This run uses the IHP SG13G2 PDK with a modified .lib file. The gates' delay, capacitance and power values were changed, so the results differ from those of the original IHP SG13G2. The other PDK files (.lef, .gds, wire RC) are unchanged.

$ cat src/rtl/bc_skid_pkg.sv
// Shared types for the two-entry clear/enable skid slice.
// Occupancy state and helpers used by the slice and its registers.
package bc_skid_pkg;

  typedef enum logic [1:0] {
    EMPTY = 2'd0,
    BUSY  = 2'd1,
    FULL  = 2'd2
  } skid_state_t;

  localparam int RST_NONE     = 0;
  localparam int RST_SYNC_HI  = 1;
  localparam int RST_SYNC_LO  = 2;

  function automatic logic [1:0] occ(
    input skid_state_t s
  );
    logic [1:0] c;
    unique case (s)
      EMPTY:   c = 2'd0;
      BUSY:    c = 2'd1;
      FULL:    c = 2'd2;
      default: c = 2'd0;
    endcase
    return c;
  endfunction

endpackage

$ cat src/rtl/bc_clr_en_skid_slice_if.sv
// Handshake bundle between producer, skid slice and consumer.
// slave = slice side, master = the surrounding stages.
interface bc_clr_en_skid_slice_if #(
  parameter int WIDTH = 32
);

  logic             iFlush;
  logic             iVld;
  logic             oRdy;
  logic [WIDTH-1:0] iDat;
  logic             oVld;
  logic             iRdy;
  logic [WIDTH-1:0] oDat;
  logic [1:0]       oCnt;

  modport slave (
    input  iFlush,
    input  iVld,
    input  iDat,
    input  iRdy,
    output oRdy,
    output oVld,
    output oDat,
    output oCnt
  );

  modport master (
    output iFlush,
    output iVld,
    output iDat,
    output iRdy,
    input  oRdy,
    input  oVld,
    input  oDat,
    input  oCnt
  );

endinterface

$ cat src/rtl/bc_clr_en_skid_slice_dff.sv
// Library data register with clear and enable; clear wins over enable.
// RST_CFG selects none / sync active-high / sync active-low reset.
module BcClrEnRcDff
  import bc_skid_pkg::*;
#(
  parameter int               WIDTH    = 32,
  parameter logic [WIDTH-1:0] INI_DATA = '0,
  parameter int               RST_CFG  = RST_SYNC_LO
) (
  input  logic             clk,
  input  logic             rst,
  input  logic             iClr,
  input  logic             iEn,
  input  logic [WIDTH-1:0] iD,
  output logic [WIDTH-1:0] oQ
);

  logic [WIDTH-1:0] q_q;
  logic [WIDTH-1:0] q_d;

  always_comb begin
    q_d = q_q;
    if (iClr) begin
      q_d = INI_DATA;
    end else if (iEn) begin
      q_d = iD;
    end
  end

  generate
    if (RST_CFG == RST_SYNC_LO) begin : g_lo
      always_ff @(posedge clk) begin
        if (!rst) q_q <= INI_DATA;
        else      q_q <= q_d;
      end
    end else if (RST_CFG == RST_SYNC_HI) begin : g_hi
      always_ff @(posedge clk) begin
        if (rst) q_q <= INI_DATA;
        else     q_q <= q_d;
      end
    end else begin : g_none
      always_ff @(posedge clk) begin
        q_q <= q_d;
      end
    end
  endgenerate

  assign oQ = q_q;

endmodule

$ cat src/rtl/bc_clr_en_skid_slice.sv
// Two-entry valid/ready register slice with synchronous flush.
// All outputs registered; main holds the head beat, skid the second.
module bc_clr_en_skid_slice
  import bc_skid_pkg::*;
#(
  parameter int               WIDTH    = 32,
  parameter logic [WIDTH-1:0] INI_DATA = '0
) (
  input  logic                    clk,
  input  logic                    rst,
  bc_clr_en_skid_slice_if.slave   bus
);

  skid_state_t state_q, state_d;
  logic        vld_q, vld_d;
  logic        rdy_q, rdy_d;
  logic [1:0]  cnt_q, cnt_d;

  logic             in_fire;
  logic             out_fire;
  logic             main_en;
  logic             main_sel_skid;
  logic             main_drain;
  logic             skid_en;
  logic             skid_drain;
  logic [WIDTH-1:0] main_d;
  logic [WIDTH-1:0] main_q;
  logic [WIDTH-1:0] skid_q;

  assign in_fire  = bus.iVld & rdy_q;
  assign out_fire = vld_q & bus.iRdy;

  always_comb begin
    state_d       = state_q;
    main_en       = 1'b0;
    main_sel_skid = 1'b0;
    main_drain    = 1'b0;
    skid_en       = 1'b0;
    skid_drain    = 1'b0;
    if (bus.iFlush) begin
      state_d = EMPTY;
    end else begin
      unique case (state_q)
        EMPTY: begin
          if (in_fire) begin
            state_d = BUSY;
            main_en = 1'b1;
          end
        end
        BUSY: begin
          unique case (1'b1)
            in_fire & ~out_fire: begin
              state_d = FULL;
              skid_en = 1'b1;
            end
            ~in_fire & out_fire: begin
              state_d    = EMPTY;
              main_drain = 1'b1;
            end
            in_fire & out_fire: begin
              main_en = 1'b1;
            end
            default: ;
          endcase
        end
        FULL: begin
          if (out_fire) begin
            state_d       = BUSY;
            main_en       = 1'b1;
            main_sel_skid = 1'b1;
            skid_drain    = 1'b1;
          end
        end
        default: state_d = EMPTY;
      endcase
    end
    vld_d = (state_d != EMPTY);
    rdy_d = (state_d != FULL);
    cnt_d = occ(state_d);
  end

  assign main_d = main_sel_skid ? skid_q : bus.iDat;

  always_ff @(posedge clk) begin
    if (!rst) begin
      state_q <= EMPTY;
      vld_q   <= 1'b0;
      rdy_q   <= 1'b0;
      cnt_q   <= 2'd0;
    end else begin
      state_q <= state_d;
      vld_q   <= vld_d;
      rdy_q   <= rdy_d;
      cnt_q   <= cnt_d;
    end
  end

  BcClrEnRcDff #(
    .WIDTH    (WIDTH),
    .INI_DATA (INI_DATA),
    .RST_CFG  (RST_SYNC_LO)
  ) u_main (
    .clk  (clk),
    .rst  (rst),
    .iClr (bus.iFlush | main_drain),
    .iEn  (main_en),
    .iD   (main_d),
    .oQ   (main_q)
  );

  BcClrEnRcDff #(
    .WIDTH    (WIDTH),
    .INI_DATA (INI_DATA),
    .RST_CFG  (RST_SYNC_LO)
  ) u_skid (
    .clk  (clk),
    .rst  (rst),
    .iClr (bus.iFlush | skid_drain),
    .iEn  (skid_en),
    .iD   (bus.iDat),
    .oQ   (skid_q)
  );

  assign bus.oVld = vld_q;
  assign bus.oRdy = rdy_q;
  assign bus.oCnt = cnt_q;
  assign bus.oDat = main_q;

endmodule

$ cat src/flat_wrapper.sv
// flat-port wrapper written by rule: the top's interface ports become plain ports
module bc_clr_en_skid_slice_flat import bc_skid_pkg::*;
#(
  parameter int               WIDTH    = 32,
  parameter logic [WIDTH-1:0] INI_DATA = '0
)
  (clk, rst, bus_iFlush, bus_iVld, bus_iDat, bus_iRdy, bus_oRdy, bus_oVld, bus_oDat, bus_oCnt);
  bc_clr_en_skid_slice_if #(.WIDTH(WIDTH)) bus_i ();
  input  logic clk;
  input  logic rst;
  input wire logic [$bits(bus_i.iFlush)-1:0] bus_iFlush;
  input wire logic [$bits(bus_i.iVld)-1:0] bus_iVld;
  input wire logic [$bits(bus_i.iDat)-1:0] bus_iDat;
  input wire logic [$bits(bus_i.iRdy)-1:0] bus_iRdy;
  output wire logic [$bits(bus_i.oRdy)-1:0] bus_oRdy;
  output wire logic [$bits(bus_i.oVld)-1:0] bus_oVld;
  output wire logic [$bits(bus_i.oDat)-1:0] bus_oDat;
  output wire logic [$bits(bus_i.oCnt)-1:0] bus_oCnt;
  assign bus_i.iFlush = bus_iFlush;
  assign bus_i.iVld = bus_iVld;
  assign bus_i.iDat = bus_iDat;
  assign bus_i.iRdy = bus_iRdy;
  assign bus_oRdy = bus_i.oRdy;
  assign bus_oVld = bus_i.oVld;
  assign bus_oDat = bus_i.oDat;
  assign bus_oCnt = bus_i.oCnt;
  bc_clr_en_skid_slice #(.WIDTH(WIDTH), .INI_DATA(INI_DATA)) u_core (.clk(clk), .rst(rst), .bus(bus_i));
endmodule
$ cat config.mk
export PLATFORM = ihp-sg13g2
export DESIGN_NAME = bc_clr_en_skid_slice_flat
export DESIGN_NICKNAME = d
export VERILOG_FILES = /design/src/rtl/bc_skid_pkg.sv /design/src/rtl/bc_clr_en_skid_slice_if.sv /design/src/rtl/bc_clr_en_skid_slice_dff.sv /design/src/rtl/bc_clr_en_skid_slice.sv /design/src/flat_wrapper.sv
export SDC_FILE = /design/constraint.sdc
export NUM_CORES = 1
export LEC_CHECK = 0
export BUFFER_PORTS_ARGS = -buffer_cell sg13g2_buf_4
export CORE_MARGIN = 20
export CORE_UTILIZATION = 50
export CTS_CLUSTER_SIZE = 6
export DETAILED_ROUTE_END_ITERATION = 6
export LIB_FILES = /design/modified/sg13g2_stdcell_typ_1p20V_25C.lib
export MAX_ROUTING_LAYER = Metal4
export PLACE_DENSITY = 0.74
export SETUP_SLACK_MARGIN = 0.1
export SKIP_LAST_GASP = 1
export SLEW_MARGIN = 20
export SYNTH_ARGS = -nofsm -noshare
export SYNTH_HDL_FRONTEND = slang
export SYNTH_HIERARCHICAL = 1
export SYNTH_SLANG_ARGS = --single-unit
$ cat constraint.sdc
create_clock -name clk -period 1.8 [get_ports clk]
set_clock_uncertainty 0.15 [all_clocks]
set_input_delay 0.36 -clock clk [delete_from_list [all_inputs] [get_ports clk]]
set_output_delay 0.36 -clock clk [all_outputs]
set_load 0.01 [all_outputs]
$ cat ihp-sg13g2_excerpts/config.mk
# From ihp-sg13g2/config.mk (excerpt)
# A value set with ?= is a default, which the design's own settings replace.
export DONT_USE_CELLS += \
sg13g2_lgcp_1 \
sg13g2_sighold \
sg13g2_slgcp_1 \
sg13g2_dfrbp_2
export CORE_MARGIN ?= 17.5
export PLACE_DENSITY ?= 0.65
export MIN_ROUTING_LAYER    ?= Metal2
export MAX_ROUTING_LAYER    ?= Metal5
$ cat ihp-sg13g2_excerpts/tech.lef
# From ihp-sg13g2/lef/sg13g2_tech.lef (excerpt)
LAYER Metal2
  TYPE ROUTING ;
  DIRECTION VERTICAL ;
  PITCH 0.48 ;
  WIDTH 0.20 ;
END Metal2
LAYER Metal3
  TYPE ROUTING ;
  DIRECTION HORIZONTAL ;
  PITCH 0.42 ;
  WIDTH 0.20 ;
END Metal3
LAYER Metal4
  TYPE ROUTING ;
  DIRECTION VERTICAL ;
  PITCH 0.48 ;
  WIDTH 0.20 ;
END Metal4
LAYER Metal5
  TYPE ROUTING ;
  DIRECTION HORIZONTAL ;
  PITCH 0.42 ;
  WIDTH 0.20 ;
END Metal5
# From ihp-sg13g2/lef/sg13g2_stdcell.lef (excerpt)
SITE CoreSite
  CLASS CORE ;
  SIZE 0.48 BY 3.78 ;
END CoreSite
$ cat ihp-sg13g2_excerpts/setRC.tcl
# From ihp-sg13g2/setRC.tcl (excerpt)
# kohm/um and pF/um, for estimates until the routed wires are extracted.
set_layer_rc -layer Metal2 -resistance 2.53519E-03 -capacitance 1.69121E-04
set_layer_rc -layer Metal3 -resistance 1.54329E-03 -capacitance 1.82832E-04
set_layer_rc -layer Metal4 -resistance 6.31424E-04 -capacitance 1.66454E-04
set_layer_rc -layer Metal5 -resistance 6.84051E-04 -capacitance 8.57431E-05
set_wire_rc -signal -resistance 2.07259E-03 -capacitance 1.73072E-04
set_wire_rc -clock -resistance 2.48603E-03 -capacitance 1.44812E-04
$ cat ihp-sg13g2_excerpts/modified/cells.lib
/* modified .lib: these are not the original PDK's values */
/* Excerpt of the modified library that the flow read. Cells: for some kinds of gate, the type with
   the most instances after synthesis of run 1. Some cells of the worst setup path after layout of
   run 1 are included. Some of that path's arcs have their delay table, with only the index points
   near the path's slews and loads. The other tables are samples, cut to their first index points.
   Everything else is left out. */
/* /design/modified/sg13g2_stdcell_typ_1p20V_25C.lib (modified) */
library (sg13g2_stdcell_typ_1p20V_25C) {
  delay_model : table_lookup;
  capacitive_load_unit (1,pf);
  leakage_power_unit : "1pW";
  time_unit : "1ns";
  voltage_unit : "1V";
  nom_voltage : 1.2;
  power_lut_template (POWER_7x7ds1) {
    variable_1 : input_transition_time;
    variable_2 : total_output_net_capacitance;
  }
  lu_table_template (TIMING_DELAY_7x7ds1) {
    variable_1 : input_net_transition;
    variable_2 : total_output_net_capacitance;
  }
  power_lut_template (passive_POWER_7x1ds1) {
    variable_1 : input_transition_time;
  }
  cell (sg13g2_a21oi_1) {
    area : 9.072;
    cell_leakage_power : 184.308;
    pin (Y) {
      direction : "output";
      function : "!((A1*A2)+B1)";
      timing () {
        related_pin : "A2";
        timing_sense : negative_unate;
        timing_type : combinational;
        cell_fall (TIMING_DELAY_7x7ds1) {
          index_1 ("0.0186, 0.0966, 0.174");
          index_2 ("0.001, 0.0234, 0.039");
          values ( \
            "0.0542207, 0.171421, 0.250794", \
            "0.0899312, 0.217723, 0.297754", \
            "0.113405, 0.257825, 0.341077" \
          );
        }
      }
      internal_power () {
        related_pin : "B1";
        rise_power (POWER_7x7ds1) {
          index_1 ("0.0186, 0.0966, 0.174");
          index_2 ("0.001, 0.0234");
          values ( \
            "0.00191816, 0.00230087", \
            "0.00186732, 0.00208801", \
            "0.00199903, 0.00202253" \
          );
        }
      }
    }
    pin (A1) {
      direction : "input";
      capacitance : 0.00415921;
      rise_capacitance : 0.00412057;
      fall_capacitance : 0.00419785;
    }
    pin (A2) {
      direction : "input";
      capacitance : 0.0042083;
      rise_capacitance : 0.00427223;
      fall_capacitance : 0.00414436;
    }
    pin (B1) {
      direction : "input";
      capacitance : 0.00397204;
      rise_capacitance : 0.00406934;
      fall_capacitance : 0.00387475;
    }
  }
  cell (sg13g2_and4_2) {
    area : 16.3296;
    cell_leakage_power : 183.192;
    pin (X) {
      direction : "output";
      function : "(A*B*C*D)";
      timing () {
        related_pin : "A";
        timing_sense : positive_unate;
        timing_type : combinational;
        cell_rise (TIMING_DELAY_7x7ds1) {
          index_1 ("0.0186, 0.0966");
          index_2 ("0.001, 0.0468");
          values ( \
            "0.170724, 0.290132", \
            "0.209071, 0.328741" \
          );
        }
      }
    }
    pin (A) {
      direction : "input";
      capacitance : 0.00301456;
      rise_capacitance : 0.00300349;
      fall_capacitance : 0.00302565;
    }
    pin (B) {
      direction : "input";
      capacitance : 0.00316558;
      rise_capacitance : 0.00321528;
      fall_capacitance : 0.00311588;
    }
    pin (C) {
      direction : "input";
      capacitance : 0.0031628;
      rise_capacitance : 0.00322426;
      fall_capacitance : 0.00310133;
    }
    pin (D) {
      direction : "input";
      capacitance : 0.00317132;
      rise_capacitance : 0.00324474;
      fall_capacitance : 0.0030979;
    }
  }
  cell (sg13g2_buf_16) {
    area : 45.36;
    pin (X) {
      direction : "output";
      function : "A";
      timing () {
        related_pin : "A";
        timing_sense : positive_unate;
        timing_type : combinational;
        cell_rise (TIMING_DELAY_7x7ds1) {
          index_1 ("0.0186, 0.0966, 0.174");
          index_2 ("0.001, 0.3744");
          values ( \
            "0.0861932, 0.200111", \
            "0.144159, 0.259915", \
            "0.18176, 0.30062" \
          );
        }
      }
    }
    pin (A) {
      direction : "input";
      capacitance : 0.0170499;
      rise_capacitance : 0.0173358;
      fall_capacitance : 0.016764;
    }
  }
  cell (sg13g2_buf_8) {
    area : 23.5872;
    cell_leakage_power : 858.936;
    pin (X) {
      direction : "output";
      function : "A";
    }
    pin (A) {
      direction : "input";
      capacitance : 0.00856578;
      rise_capacitance : 0.00870885;
      fall_capacitance : 0.00842272;
    }
  }
  cell (sg13g2_dfrbpq_1) {
    area : 48.9888;
    cell_leakage_power : 592.199;
    pin (Q) {
      direction : "output";
      function : "IQ";
    }
    pin (CLK) {
      direction : "input";
      capacitance : 0.0034898;
      rise_capacitance : 0.00374138;
      fall_capacitance : 0.00319628;
      internal_power () {
        rise_power (passive_POWER_7x1ds1) {
          index_1 ("0.0186, 0.0966");
          values ( \
            "0.0109363, 0.0105539" \
          );
        }
      }
    }
    pin (D) {
      direction : "input";
      capacitance : 0.00178872;
      rise_capacitance : 0.00177601;
      fall_capacitance : 0.00180145;
    }
    pin (RESET_B) {
      direction : "input";
      capacitance : 0.00640919;
      rise_capacitance : 0.0064217;
      fall_capacitance : 0.00639876;
    }
    ff (IQ,IQN) {
      clear : "RESET_B'";
      clocked_on : "CLK";
      next_state : "D";
    }
  }
  cell (sg13g2_dfrbpq_2) {
    area : 50.8032;
    pin (Q) {
      direction : "output";
      function : "IQ";
      timing () {
        related_pin : "CLK";
        timing_sense : non_unate;
        timing_type : rising_edge;
        cell_fall (TIMING_DELAY_7x7ds1) {
          index_1 ("0.0186, 0.0966");
          index_2 ("0.001, 0.0468, 0.078");
          values ( \
            "0.193483, 0.265836, 0.306504", \
            "0.237073, 0.309342, 0.350054" \
          );
        }
      }
    }
    pin (CLK) {
      direction : "input";
      capacitance : 0.00350162;
      rise_capacitance : 0.00375363;
      fall_capacitance : 0.00320759;
    }
    pin (D) {
      direction : "input";
      capacitance : 0.00179333;
      rise_capacitance : 0.0017808;
      fall_capacitance : 0.00180588;
    }
    pin (RESET_B) {
      direction : "input";
      capacitance : 0.00646471;
      rise_capacitance : 0.00647776;
      fall_capacitance : 0.00645383;
    }
    ff (IQ,IQN) {
      clear : "RESET_B'";
      clocked_on : "CLK";
      next_state : "D";
    }
  }
  cell (sg13g2_inv_1) {
    area : 5.4432;
    cell_leakage_power : 45.9923;
    pin (Y) {
      direction : "output";
      function : "!(A)";
      timing () {
        related_pin : "A";
        timing_sense : negative_unate;
        timing_type : combinational;
        cell_rise (TIMING_DELAY_7x7ds1) {
          index_1 ("0.0186, 0.0966, 0.174");
          index_2 ("0.001, 0.0234");
          values ( \
            "0.0361939, 0.149419", \
            "0.0701068, 0.224187", \
            "0.0870484, 0.283413" \
          );
        }
      }
    }
    pin (A) {
      direction : "input";
      capacitance : 0.00367034;
      rise_capacitance : 0.00373658;
      fall_capacitance : 0.00360411;
    }
  }
  cell (sg13g2_mux2_1) {
    area : 18.144;
    cell_leakage_power : 253.729;
    pin (X) {
      direction : "output";
      function : "(!S*A0)+(S*A1)";
      timing () {
        related_pin : "A0";
        timing_sense : positive_unate;
        timing_type : combinational;
        cell_rise (TIMING_DELAY_7x7ds1) {
          index_1 ("0.0186, 0.0966, 0.174");
          index_2 ("0.001, 0.0234, 0.039");
          values ( \
            "0.0793178, 0.150218, 0.194784", \
            "0.114972, 0.186207, 0.23087", \
            "0.139235, 0.211366, 0.256173" \
          );
        }
      }
      internal_power () {
        related_pin : "S";
        rise_power (POWER_7x7ds1) {
          index_1 ("0.0186, 0.0966, 0.174");
          index_2 ("0.001, 0.0234, 0.039");
          values ( \
            "0.00853216, 0.00888993, 0.00891578", \
            "0.0084463, 0.00878593, 0.00884082", \
            "0.00841698, 0.00869005, 0.00874795" \
          );
        }
      }
    }
    pin (A0) {
      direction : "input";
      capacitance : 0.00347569;
      rise_capacitance : 0.00352876;
      fall_capacitance : 0.0034226;
    }
    pin (A1) {
      direction : "input";
      capacitance : 0.00360576;
      rise_capacitance : 0.00365862;
      fall_capacitance : 0.0035529;
    }
    pin (S) {
      direction : "input";
      capacitance : 0.00631289;
      rise_capacitance : 0.00637074;
      fall_capacitance : 0.00625504;
    }
  }
  cell (sg13g2_nand2_1) {
    area : 7.2576;
    cell_leakage_power : 85.3079;
    pin (Y) {
      direction : "output";
      function : "!(A*B)";
    }
    pin (A) {
      direction : "input";
      capacitance : 0.00317452;
      rise_capacitance : 0.0032204;
      fall_capacitance : 0.00312864;
    }
    pin (B) {
      direction : "input";
      capacitance : 0.00327593;
      rise_capacitance : 0.00340563;
      fall_capacitance : 0.00314622;
    }
  }
  cell (sg13g2_nand2b_1) {
    area : 9.072;
    pin (Y) {
      direction : "output";
      function : "!(!A_N*B)";
      timing () {
        related_pin : "A_N";
        timing_sense : positive_unate;
        timing_type : combinational;
        cell_rise (TIMING_DELAY_7x7ds1) {
          index_1 ("0.0186, 0.0966");
          index_2 ("0.001, 0.0234");
          values ( \
            "0.0739677, 0.166939", \
            "0.121326, 0.215109" \
          );
        }
        cell_fall (TIMING_DELAY_7x7ds1) {
          index_1 ("0.0186, 0.0966");
          index_2 ("0.001, 0.0234, 0.039");
          values ( \
            "0.0889634, 0.225334, 0.316326", \
            "0.134699, 0.271912, 0.363122" \
          );
        }
      }
    }
    pin (A_N) {
      direction : "input";
      capacitance : 0.0024664;
      rise_capacitance : 0.00249931;
      fall_capacitance : 0.00243349;
    }
    pin (B) {
      direction : "input";
      capacitance : 0.00332791;
      rise_capacitance : 0.00345808;
      fall_capacitance : 0.00319774;
    }
  }
  cell (sg13g2_nor4_1) {
    area : 10.8864;
    cell_leakage_power : 112.731;
    pin (Y) {
      direction : "output";
      function : "!(A+B+C+D)";
    }
    pin (A) {
      direction : "input";
      capacitance : 0.00319582;
      rise_capacitance : 0.00315907;
      fall_capacitance : 0.00323257;
    }
    pin (B) {
      direction : "input";
      capacitance : 0.00321321;
      rise_capacitance : 0.00320344;
      fall_capacitance : 0.00322297;
    }
    pin (C) {
      direction : "input";
      capacitance : 0.00318039;
      rise_capacitance : 0.0031952;
      fall_capacitance : 0.00316557;
    }
    pin (D) {
      direction : "input";
      capacitance : 0.00303087;
      rise_capacitance : 0.00312917;
      fall_capacitance : 0.00293258;
    }
  }
  cell (sg13g2_nor4_2) {
    area : 21.7728;
    pin (Y) {
      direction : "output";
      function : "!(A+B+C+D)";
      timing () {
        related_pin : "D";
        timing_sense : negative_unate;
        timing_type : combinational;
        cell_rise (TIMING_DELAY_7x7ds1) {
          index_1 ("0.0966, 0.174");
          index_2 ("0.001, 0.0468");
          values ( \
            "0.149709, 0.632369", \
            "0.180629, 0.679606" \
          );
        }
      }
    }
    pin (A) {
      direction : "input";
      capacitance : 0.006162;
      rise_capacitance : 0.00609081;
      fall_capacitance : 0.00623318;
    }
    pin (B) {
      direction : "input";
      capacitance : 0.00611736;
      rise_capacitance : 0.0060988;
      fall_capacitance : 0.00613592;
    }
    pin (C) {
      direction : "input";
      capacitance : 0.0060691;
      rise_capacitance : 0.00609916;
      fall_capacitance : 0.00603905;
    }
    pin (D) {
      direction : "input";
      capacitance : 0.00592135;
      rise_capacitance : 0.00611899;
      fall_capacitance : 0.00572371;
    }
  }
  cell (sg13g2_o21ai_1) {
    area : 9.072;
    cell_leakage_power : 129.173;
    pin (Y) {
      direction : "output";
      function : "!((A1+A2)*B1)";
      timing () {
        related_pin : "A1";
        timing_sense : negative_unate;
        timing_type : combinational;
        cell_rise (TIMING_DELAY_7x7ds1) {
          index_1 ("0.0186, 0.0966");
          index_2 ("0.001, 0.0234");
          values ( \
            "0.0855571, 0.286243", \
            "0.122046, 0.327721" \
          );
        }
      }
    }
    pin (A1) {
      direction : "input";
      capacitance : 0.00458531;
      rise_capacitance : 0.00471128;
      fall_capacitance : 0.00445933;
    }
    pin (A2) {
      direction : "input";
      capacitance : 0.00454322;
      rise_capacitance : 0.00479745;
      fall_capacitance : 0.00428898;
    }
    pin (B1) {
      direction : "input";
      capacitance : 0.0043651;
      rise_capacitance : 0.00448748;
      fall_capacitance : 0.00424271;
    }
  }
  cell (sg13g2_or2_2) {
    area : 10.8864;
    cell_leakage_power : 132.814;
    pin (X) {
      direction : "output";
      function : "(A+B)";
      timing () {
        related_pin : "A";
        timing_sense : positive_unate;
        timing_type : combinational;
        cell_rise (TIMING_DELAY_7x7ds1) {
          index_1 ("0.0186, 0.0966");
          index_2 ("0.001, 0.0468");
          values ( \
            "0.0652459, 0.135423", \
            "0.10596, 0.17689" \
          );
        }
      }
    }
    pin (A) {
      direction : "input";
      capacitance : 0.00287363;
      rise_capacitance : 0.00285991;
      fall_capacitance : 0.00288735;
    }
    pin (B) {
      direction : "input";
      capacitance : 0.00267185;
      rise_capacitance : 0.00273316;
      fall_capacitance : 0.00261053;
    }
  }
  cell (sg13g2_tiehi) {
    area : 7.2576;
    cell_leakage_power : 72.002;
    pin (L_HI) {
      direction : "output";
      function : "1";
    }
  }
}
Results with the modified .lib:
# --- The excerpt's cells in the synthesized netlist of run 1 ---
synth_cells_by_type:
  columns: ["cell_type", "count", "area_um2"]
  rows:
  - ["dfrbpq_1", 70, 3429.2]
  - ["nand2_1", 68, 493.5]
  - ["a21oi_1", 66, 598.8]
  - ["nand2b_1", 65, 589.7]
  - ["mux2_1", 30, 544.3]
  - ["buf_8", 23, 542.5]
  - ["nor4_1", 3, 32.7]
  - ["tiehi", 3, 21.8]
  - ["inv_1", 3, 16.3]
  - ["and4_2", 2, 32.7]
  - ["o21ai_1", 2, 18.1]
  - ["or2_2", 1, 10.9]
  - ["other types (10)", 16, 206.8]
  - ["total", 352, 6537.3]

# --- Cell delays on the worst setup path of the routed design of run 1 ---
# With extracted wires. A load is pins plus wire; the timer also models wire resistance, so a delay can differ from the table's value at that load.
layout_launch:
  path_kind: "register -> register"
  launch_clk_at_ns: 0.5472
layout_arcs:
  columns: ["cell_type", "pins", "edges", "input_wire_delay_ns", "input_slew_ns", "fanout", "load_cap_pF", "arc_delay_ns", "t_out_ns"]
  rows:
  - ["dfrbpq_2", "CLK to Q", "rise to fall", 0.0000, 0.0614, 4, 0.0203, 0.2476, 0.7948]
  - ["nand2b_1", "A_N to Y", "fall to fall", 0.0004, 0.0507, 2, 0.0125, 0.1779, 0.9731]
  - ["nor4_2", "D to Y", "fall to rise", 0.0001, 0.1207, 2, 0.0079, 0.2324, 1.2055]
  - ["buf_2", "A to X", "rise to rise", 0.0001, 0.2330, 1, 0.0197, 0.2484, 1.4540]
  - ["buf_16", "A to X", "rise to rise", 0.0003, 0.0872, 6, 0.0985, 0.1662, 1.6205]
  - ["buf_2", "A to X", "rise to rise", 0.0027, 0.0609, 4, 0.0208, 0.1645, 1.7878]
  - ["nand2b_1", "A_N to Y", "rise to rise", 0.0003, 0.0818, 1, 0.0102, 0.1508, 1.9389]
  - ["a21oi_1", "A2 to Y", "rise to fall", 0.0002, 0.0839, 1, 0.0045, 0.1038, 2.0429]
layout_path_end:
  arrival_ns: 2.0429
  required_time_ns: 2.0576
  setup_slack_ns: 0.0146

Results with the modified .lib:
==> results of run 1 <==
-- synthesized netlist by cell type (3+ instances only) --
master,count
inv_1,3
nand2b_2,3
dfrbpq_1,70
mux2_1,30
nand2_1,68
a21oi_1,66
tiehi,3
nor4_1,3
buf_8,23
nand2b_1,65
-- cell families after synthesis --
logic type / after synthesis
buffers and inverters: 26
multiplexers: 32
other: 3
flip-flops: 70
AND/OR/NAND/NOR: 150
AO/OA/AOI/OAI: 71
-- sequential cells by signal, indices dropped and copies added (netlist names) --
name              cells
u_core/state_q        2
u_core/bus.oVld       1
u_core/u_main/oQ     32
u_core/bus.oRdy       1
u_core/u_skid/oQ     32
u_core/bus.oCnt       2
-- path summary, 6_finish.rpt --
kind,to,slack [ps],cells past startpoint
setup reg to reg,u_core/u_skid/oQ[18],10,7
setup / recovery,u_core/u_skid/oQ[18],10,7
hold / removal,u_core/bus.oRdy,80,3
hold reg to reg,u_core/u_skid/oQ[22],240,2
-- final cells by class --
cell class                      instances  area share [%]
Sequential cell                        70            33.6
Timing Repair Buffer                  181            30.1
Multi-Input combinational cell        253            26.9
Tie cell                               70            4.96
Clock buffer                           17            3.83
Clock inverter                         10           0.532
Inverter                                3           0.159
-- per-layer routing --
metal   up-vias  global-route usage [%]  part of all wire, %
Metal1     1661                       -                    -
Metal5        -                       -                    0
Metal2     1448                    20.5                   60
Metal4        0                       0                  2.7
Metal3       69                    10.5                   37
-- critical path: stages, from the launching register on --
cell,delay (ps)
dfrbpq_2,250
nand2b_1,180
nor4_2,230
buf_2,250
buf_16,170
buf_2,160
nand2b_1,150
a21oi_1,100
-- stage by stage --
stage                     instances  TNS (ps)  worst slack, ps  hold slack, ps
after detailed placement        522     -8790             -186             230
after CTS                       593         0              102            46.8
after global routing            604     -1170             -106            85.7
final                           604         0             14.7            79.2
after global placement          522     -7320             -149             227
after floorplan                 419     -2280            -77.9             212
-- power breakdown --
group | internal (mW) | switching, mW
Sequential | 2.08 | 0.00618
Combinational | 0.197 | 0.130
Clock | 0.747 | 0.497
-- what timing repair did --
action,in CTS,in global routing
setup endpoints to repair,64,64
hold buffers,33,0
gates resized for setup,32,54
endpoints found under the hold margin,35,0
setup buffers,11,11
pin swaps,1,20
==> flow_metrics.env, run 1 <==
export IMPL_p_leak_nw=305
export IMPL_fp_dieH_um=154
export IMPL_synth_comb_area_leader="simple AND/OR/NAND/NOR gates"
export IMPL_place_hpwl_um=9360
export IMPL_drive_gt1_share_pct=34.8
export IMPL_synth_top_area_share_pct=52.5
export IMPL_place_congestion=0.608
export IMPL_grt_max_degree=17
export IMPL_ys_ff_latch=70
export IMPL_status="complete, but fails checks"
export IMPL_layout_common_cells="77 x buf_4, 70 x tiehi, 66 x dfrbpq_1"
export IMPL_synth_main_ff_cell="dfrbpq_1"
export IMPL_detail_route_antenna_nets=0
export IMPL_multi_input_area_um2=2750
export IMPL_vias=3178
export IMPL_wl_per_cell_um=23.3
export IMPL_cp_max_fo=6
export IMPL_synth_cells=352
export IMPL_drc=0
export IMPL_placed_area_um2=8330
export IMPL_cts_buffers_inserted=17
export IMPL_synth_compound_area_share_pct=10.0
export IMPL_via_per_inst=5.26
export IMPL_yosys_area_share_simple_pct=19.7
export IMPL_syn_cell_area_um2=6540
export IMPL_wl_metal3_um=5260
export IMPL_drt_iter0_drc=217
export IMPL_setup_violations=0
export IMPL_endpoint_kind="flop"
export IMPL_final_common_cell="buf_4"
export IMPL_grt_antenna_before_repair=0
export IMPL_io_pins=73
export IMPL_muxShareOfSynthArea_pct=8.94
export IMPL_cp_data_required_time_ps=2060
export IMPL_initial_core_util_pct=52.4
export IMPL_root_buffer="buf_4"
export IMPL_n_fill_cell=428
export IMPL_path_clk_slew_ps=60
export IMPL_wirelength_um=14100
export IMPL_ys_seq_area_share_pct=52.5
export IMPL_fin_util_pct=82.1
export IMPL_min_path_type="input port to flop"
export IMPL_reg2reg_from="u_core/state_q[1]"
export IMPL_post_route_cell_area_um2=10200
export IMPL_peakVddDrop_mv=3.94
export IMPL_synth_distinct_cells=22
export IMPL_routedLengthmetal2_um=8420
export IMPL_insertion_delay_ps=550
export IMPL_first_pass_iters=4
export IMPL_synth_xor_area_share_pct=0
export IMPL_areaGrowthSynthToFinish_pct=56.6
export IMPL_synthTopCellsByArea="dfrbpq_1 52%, a21oi_1 9.2%, nand2b_1 9.0%, mux2_1 8.3%, buf_8 8.3%"
export IMPL_p_per_area_nw_per_um2=357
export IMPL_cap_violations=0
export IMPL_cp_startpoint="u_core/state_q[1]"
export IMPL_critPathLaunchType="flop"
export IMPL_n_antenna_cell=0
export IMPL_slew_violations=0
export IMPL_period_share_pct=99.2
export IMPL_track_usage_pct=10.4
export IMPL_yosysTopAreaCell="dfrbpq_1"
export IMPL_slew_headroom_pct=86.3
export IMPL_cts_htree_levels=4
export IMPL_grt_pass1_wl_um=20200
export IMPL_die_area_um2=23800
export IMPL_fp_dieW_um=154
export IMPL_io_buffers=72
export IMPL_worstHoldStart="bus_iFlush"
export IMPL_drv_fanout=1
export IMPL_ys_warn_count=6
export IMPL_num_rows=29
export IMPL_clockBufferDepth=2
export IMPL_timing_fmax_mhz=560
export IMPL_clock_sinks=70
export IMPL_rsz0062_at_grt="yes"
export IMPL_seqCellArea_um2=3440
export IMPL_finalHoldViolCount=0
export IMPL_cts_tree="built"
export IMPL_worst_pin_slew_ps=342
export IMPL_n_tap_cell=0
export IMPL_fin_crit_ps=1790
export IMPL_grt_pass1_vias=3159
export IMPL_crit_arrival_ps=2040
export IMPL_grt_overflow=0
export IMPL_violations="max-fanout violations"
export IMPL_total_power_mw=3.66
export IMPL_num_nets_final=633
export IMPL_routed_wl_metal4_um=378
export IMPL_fp_coreArea_um2=12500
export IMPL_path_class="flop to flop"
export IMPL_synth_area_per_cell_um2=18.6
Power figures use the tool's default switching activity.
==> run 2, diff against run 1 <==
- PLACE_DENSITY: 0.74 -> 0.75
- SKIP_LAST_GASP: 1 -> not set
Results with the modified .lib:
==> run 2 against run 1 <==
Net effect:
- the run still ends with max-fanout violations unresolved
- cell area is 0.21% higher
- clock power about the same
- first-iteration DRC count down 45%
- hold slack improved by 170 ps
- clock-buffer cell count stayed put
- non-clock buffer count decreased by 2
- power down 0.15%
- utilization is 0.17 points higher
==> flow_metrics.env, run 2 (synthesis gave the netlist of run 1 again) <==
export IMPL_wl_metal3_um=5220
export IMPL_routedLengthmetal2_um=8180
export IMPL_fin_util_pct=82.3
export IMPL_io_pins=73
export IMPL_drc=0
export IMPL_regToRegSetupSlack_ps=30
export IMPL_worst_pin_slew_ps=298
export IMPL_grt_max_degree=17
export IMPL_fin_ws_ps=32.6
export IMPL_p_leak_nw=304
export IMPL_violations="max-fanout violations"
export IMPL_num_nets_final=631
export IMPL_final_common_cell="buf_4"
export IMPL_drt_iter0_drc=119
export IMPL_vias=3135
export IMPL_cp_startpoint="u_core/state_q[1]"
export IMPL_min_path_type="flop to flop"
export IMPL_peakVddDrop_mv=4.27
export IMPL_slew_headroom_pct=88.1
export IMPL_fin_tns_setup_ps=0
export IMPL_detail_route_antenna_nets=0
export IMPL_die_area_um2=23800
export IMPL_cts_tree="built"
export IMPL_track_usage_pct=10.6
export IMPL_grt_overflow=0
export IMPL_p_per_area_nw_per_um2=356
export IMPL_cap_violations=0
export IMPL_post_route_cell_area_um2=10300
export IMPL_period_share_pct=98.2
export IMPL_n_antenna_cell=0
export IMPL_cts_buffers_inserted=17
export IMPL_status="complete, but fails checks"
export IMPL_max_stage_delay_ps=280
export IMPL_clock_sinks=70
export IMPL_timing_rr_end="u_core/u_skid/oQ[27]"
export IMPL_setup_violations=0
export IMPL_fp_coreArea_um2=12500
export IMPL_rsz0062_at_grt="yes"
export IMPL_cp_data_required_time_ps=2060
export IMPL_fin_hold_ws_ps=244
export IMPL_grt_pass1_wl_um=20600
export IMPL_insertion_delay_ps=540
export IMPL_min_path_cells=2
export IMPL_finalHoldViolCount=0
export IMPL_dp_cells=526
export IMPL_wirelength_um=13700
export IMPL_root_buffer="buf_4"
export IMPL_slew_violations=0
export IMPL_via_per_inst=5.21
export IMPL_num_rows=29
export IMPL_cp_max_fo=7
export IMPL_timing_fmax_mhz=566
export IMPL_path_class="flop to flop"
export IMPL_place_congestion=0.629
export IMPL_first_pass_iters=5
export IMPL_crit_arrival_ps=2030
export IMPL_reg2reg_from="u_core/state_q[1]"
export IMPL_drv_fanout=1
export IMPL_layout_common_cells="82 x buf_4, 70 x tiehi, 66 x dfrbpq_1"
export IMPL_fp_dieW_um=154
export IMPL_cts_htree_levels=4
export IMPL_path_clk_slew_ps=60
export IMPL_placed_area_um2=8450
export IMPL_critPathLaunchType="flop"
export IMPL_io_buffers=72
export IMPL_instances_no_fill=602
export IMPL_endpoint_kind="flop"
export IMPL_grt_pass1_vias=3259
export IMPL_areaGrowthSynthToFinish_pct=57.0
export IMPL_wl_per_cell_um=22.8
export IMPL_holdPathEnd="u_core/u_main/oQ[0]"
export IMPL_routed_wl_metal4_um=321
export IMPL_seqCellArea_um2=3440
export IMPL_rr_worst_depth=7
export IMPL_fin_crit_ps=1770
export IMPL_initial_core_util_pct=52.4
export IMPL_slowest_stage="nor4_2"
export IMPL_drive_gt1_share_pct=36.0
export IMPL_n_fill_cell=437
export IMPL_multi_input_area_um2=2820
export IMPL_n_tap_cell=0
export IMPL_worstHoldStart="u_core/u_main/oQ[0]"
export IMPL_fp_dieH_um=154
export IMPL_grt_antenna_before_repair=0
export IMPL_clockBufferDepth=2
export IMPL_crit_chain="nand2b_2 > nor4_2 > buf_2 > buf_16 > buf_8 > nand2b_1 > a21oi_1"
export IMPL_dp_slack_ps=-522
export IMPL_total_power_mw=3.66
export IMPL_place_hpwl_um=9460
run 2: cell types whose count changed in the layout (fill, tap and decap cells not counted), moves of 2 or more:
cell,change
nand2_1,+12
buf_4,+5
nand2_2,-12
buf_8,-9
nand2b_2,+2
buf_16,+2
a21oi_1,-19
a21oi_2,+19
nand2b_1,-2
run 2: layout make-up:
type,instances,share of cell area [%]
clock buffer,17,3.82
clock inverter,10,0.530
inverter,3,0.159
multi-input combinational,253,27.5
sequential,70,33.5
tie,70,4.95
timing repair buffer,179,29.6
run 2: where the power goes:
part | internal [mW] | total [mW] | switching [mW]
Clock | 0.747 | 1.23 | 0.481
Combinational | 0.204 | 0.337 | 0.133
Sequential | 2.08 | 2.09 | 0.00669
run 2: timing repair:
item / CTS / global route
setup buffers: 9 / 7
pin swaps: 20 / 25
gates resized for setup: 42 / 44
setup endpoints to repair: 64 / 65
hold endpoints to repair: 35 / 0
hold buffers: 33 / 0
run 2: worst max-delay path by stage:
stage	depth (start not counted)	slack (ps)	endpoint
floorplan	6	-80	u_core/u_main/oQ[10]
global placement	7	-160	u_core/u_skid/oQ[26]
detailed placement	9	-520	u_core/u_main/oQ[8]
CTS	7	60	u_core/u_skid/oQ[23]
global route	7	-90	u_core/u_skid/oQ[19]
finish	7	30	u_core/u_skid/oQ[27]
run 2: routing by layer:
metal,track usage [%],share of wire [%]
Metal5,-,0
Metal4,0,2.3
Metal3,10.8,38
Metal2,21.0,60
run 2: worst max-delay path, delay by kind of cell, from the launching register on:
| kind | cells | cell delay (ps) |
|---|---|---|
| AOI/OAI and AO/OA | 1 | 100 |
| DFF | 1 | 240 |
| buffers and inverters | 3 | 530 |
| and+or+nand+nor | 3 | 600 |
==> run 3, diff against run 2 <==
- CORE_UTILIZATION: 50 -> 56
- PLACE_DENSITY: 0.75 -> 0.8
- SETUP_SLACK_MARGIN: 0.1 -> 0.15
- clock period: 1.8 -> 1.9 ns (I/O delays scaled with it)
Results with the modified .lib:
==> run 3 against run 2 <==
Net effect:
- sequential cell count stayed put
- combinational power is 8.6% lower
- largest power group unchanged
- sequential share of layout area is 0.91 points higher
- the run ends with max-fanout violations, negative setup slack unresolved
- global-route usage is 1.0 points higher
- critical path type unchanged
- die area is 8.0% lower
- via count is 10% higher
==> flow_metrics.env, run 3 (synthesis gave the netlist of run 1 again) <==
export IMPL_min_path_type="input port to flop"
export IMPL_critPathBufInv=2
export IMPL_slew_violations=0
export IMPL_cp_depth=6
export IMPL_drv_fanout=1
export IMPL_cts_tree="built"
export IMPL_clock_sinks=70
export IMPL_rr_worst_depth=6
export IMPL_cts_htree_levels=4
export IMPL_detail_route_antenna_nets=0
export IMPL_violations="max-fanout violations, negative setup slack"
export IMPL_path_class="flop to flop"
export IMPL_peakVddDrop_mv=3.18
export IMPL_grt_pass1_wl_um=20500
export IMPL_worst_pin_slew_ps=426
export IMPL_n_fill_cell=251
export IMPL_root_buffer="buf_4"
export IMPL_io_pins=73
export IMPL_max_stage_delay_ps=450
export IMPL_track_usage_pct=11.6
export IMPL_grt_max_degree=17
export IMPL_areaGrowthSynthToFinish_pct=52.8
export IMPL_fp_coreArea_um2=11000
export IMPL_cts_buffers_inserted=17
export IMPL_slowest_stage="nor4_2"
export IMPL_timing_rr_end="u_core/u_skid/oQ[18]"
export IMPL_drive_gt1_share_pct=35.6
export IMPL_regToRegSetupSlack_ps=-50
export IMPL_endpoint_kind="flop"
export IMPL_period_share_pct=103
export IMPL_insertion_delay_ps=560
export IMPL_vias=3447
export IMPL_num_nets_final=625
export IMPL_grt_antenna_before_repair=0
export IMPL_fp_dieH_um=148
export IMPL_crit_path_frequent_cell="buf_8"
export IMPL_fin_hold_ws_ps=13.6
export IMPL_cp_top_family="simple AND/OR/NAND/NOR gates"
export IMPL_crit_end="u_core/u_skid/oQ[18]"
export IMPL_drt_iter0_drc=326
export IMPL_grt_pass1_vias=3274
export IMPL_cp_max_fo=7
export IMPL_num_rows=27
export IMPL_fp_dieW_um=148
export IMPL_reg2reg_from="u_core/state_q[1]"
export IMPL_initial_core_util_pct=59.6
export IMPL_die_area_um2=21900
export IMPL_n_antenna_cell=0
export IMPL_setup_violations=3
export IMPL_rsz0062_at_grt="yes"
export IMPL_crit_arrival_ps=2180
export IMPL_first_pass_iters=5
export IMPL_clockBufferDepth=2
export IMPL_crit_chain="nand2b_2 > nor4_2 > buf_8 > buf_8 > nand2_1 > a21oi_1"
export IMPL_cap_violations=0
export IMPL_layout_common_cells="74 x buf_4, 70 x tiehi, 66 x dfrbpq_1"
export IMPL_io_buffers=72
export IMPL_p_leak_nw=219
export IMPL_timing_fmax_mhz=513
export IMPL_via_per_inst=5.78
export IMPL_grt_overflow=0
export IMPL_fin_ws_ps=-49.0
export IMPL_fin_crit_ps=1950
export IMPL_place_hpwl_um=9170
export IMPL_status="complete, but fails checks"
export IMPL_final_common_cell="buf_4"
export IMPL_wirelength_um=16500
export IMPL_wl_per_cell_um=27.7
export IMPL_cp_data_required_time_ps=2130
export IMPL_critPathLaunchType="flop"
export IMPL_path_clk_slew_ps=60
export IMPL_cts_hold_buf=33
export IMPL_routedLengthmetal2_um=9310
export IMPL_fin_util_pct=91.0
export IMPL_drc=0
export IMPL_slew_headroom_pct=83.0
export IMPL_p_per_area_nw_per_um2=349
export IMPL_cp_startpoint="u_core/state_q[1]"
export IMPL_n_tap_cell=0
export IMPL_finalHoldViolCount=0
export IMPL_place_congestion=0.634
export IMPL_routed_wl_metal4_um=976
export IMPL_worstHoldStart="rst"
export IMPL_wl_metal3_um=6240
## run 3: cell types whose count changed in the layout (fill, tap and decap cells not counted), sizes merged
cell  before  now
buf      163  157
## run 3: cell type report
type / count / area [um2] / share of cell area (%)
multi-input combinational: 253 / 2810 / 28.2
tie: 70 / 508 / 5.09
sequential: 70 / 3440 / 34.4
timing repair buffer: 173 / 2770 / 27.7
clock buffer: 17 / 392 / 3.92
clock inverter: 10 / 54.4 / 0.545
inverter: 3 / 16.3 / 0.163
## run 3: per-layer routing
layer	global-route usage [%]	part of all wire [%]	vias up
Metal4	0.192	5.9	0
Metal1	-	-	1643
Metal5	-	0	-
Metal3	11.7	38	144
Metal2	23.0	56	1660
## run 3: how the worst min path moves through the flow
| stage | to | cells past startpoint | slack [ps] |
|---|---|---|---|
| floorplan | u_core/u_skid/oQ[0] | 2 | 210 |
| detailed placement | u_core/u_main/oQ[3] | 2 | 230 |
| CTS | u_core/u_skid/oQ[24] | 3 | -10 |
| finish | u_core/u_skid/oQ[24] | 3 | 10 |
| global route | u_core/u_skid/oQ[24] | 3 | -6 |
| global placement | u_core/u_main/oQ[18] | 2 | 230 |
## run 3: worst min-delay path, stage by stage
cell      delay (ps)
buf_4            110
nand2b_2         120
a21oi_1           60
## run 3: what timing repair did
item / 4_1_cts / 5_1_grt
setup buffers: 9 / 12
setup endpoints to repair: 63 / 64
pin swaps: 9 / 27
resized for setup: 26 / 55
hold endpoints to repair: 35 / 1
## run 3: per-stage QoR
step	total power, mW	instance area (um2)	setup TNS (ps)	worst slack, ps	instances
global route	3.58	9990	-1190	-125	596
global placement	2.22	8260	-3600	-86.9	514
finish	3.49	9990	-111	-49.0	596
detailed placement	2.23	8260	-6870	-411	515
floorplan	2.14	7140	0	2.10	419
CTS	3.44	9500	0	125	584
## run 3: power breakdown
part | total [mW] | switching (mW) | internal [mW]
logic | 0.308 | 0.132 | 0.176
clock network | 1.20 | 0.490 | 0.709
registers | 1.98 | 0.00654 | 1.97
total | 3.49 | 0.629 | 2.86
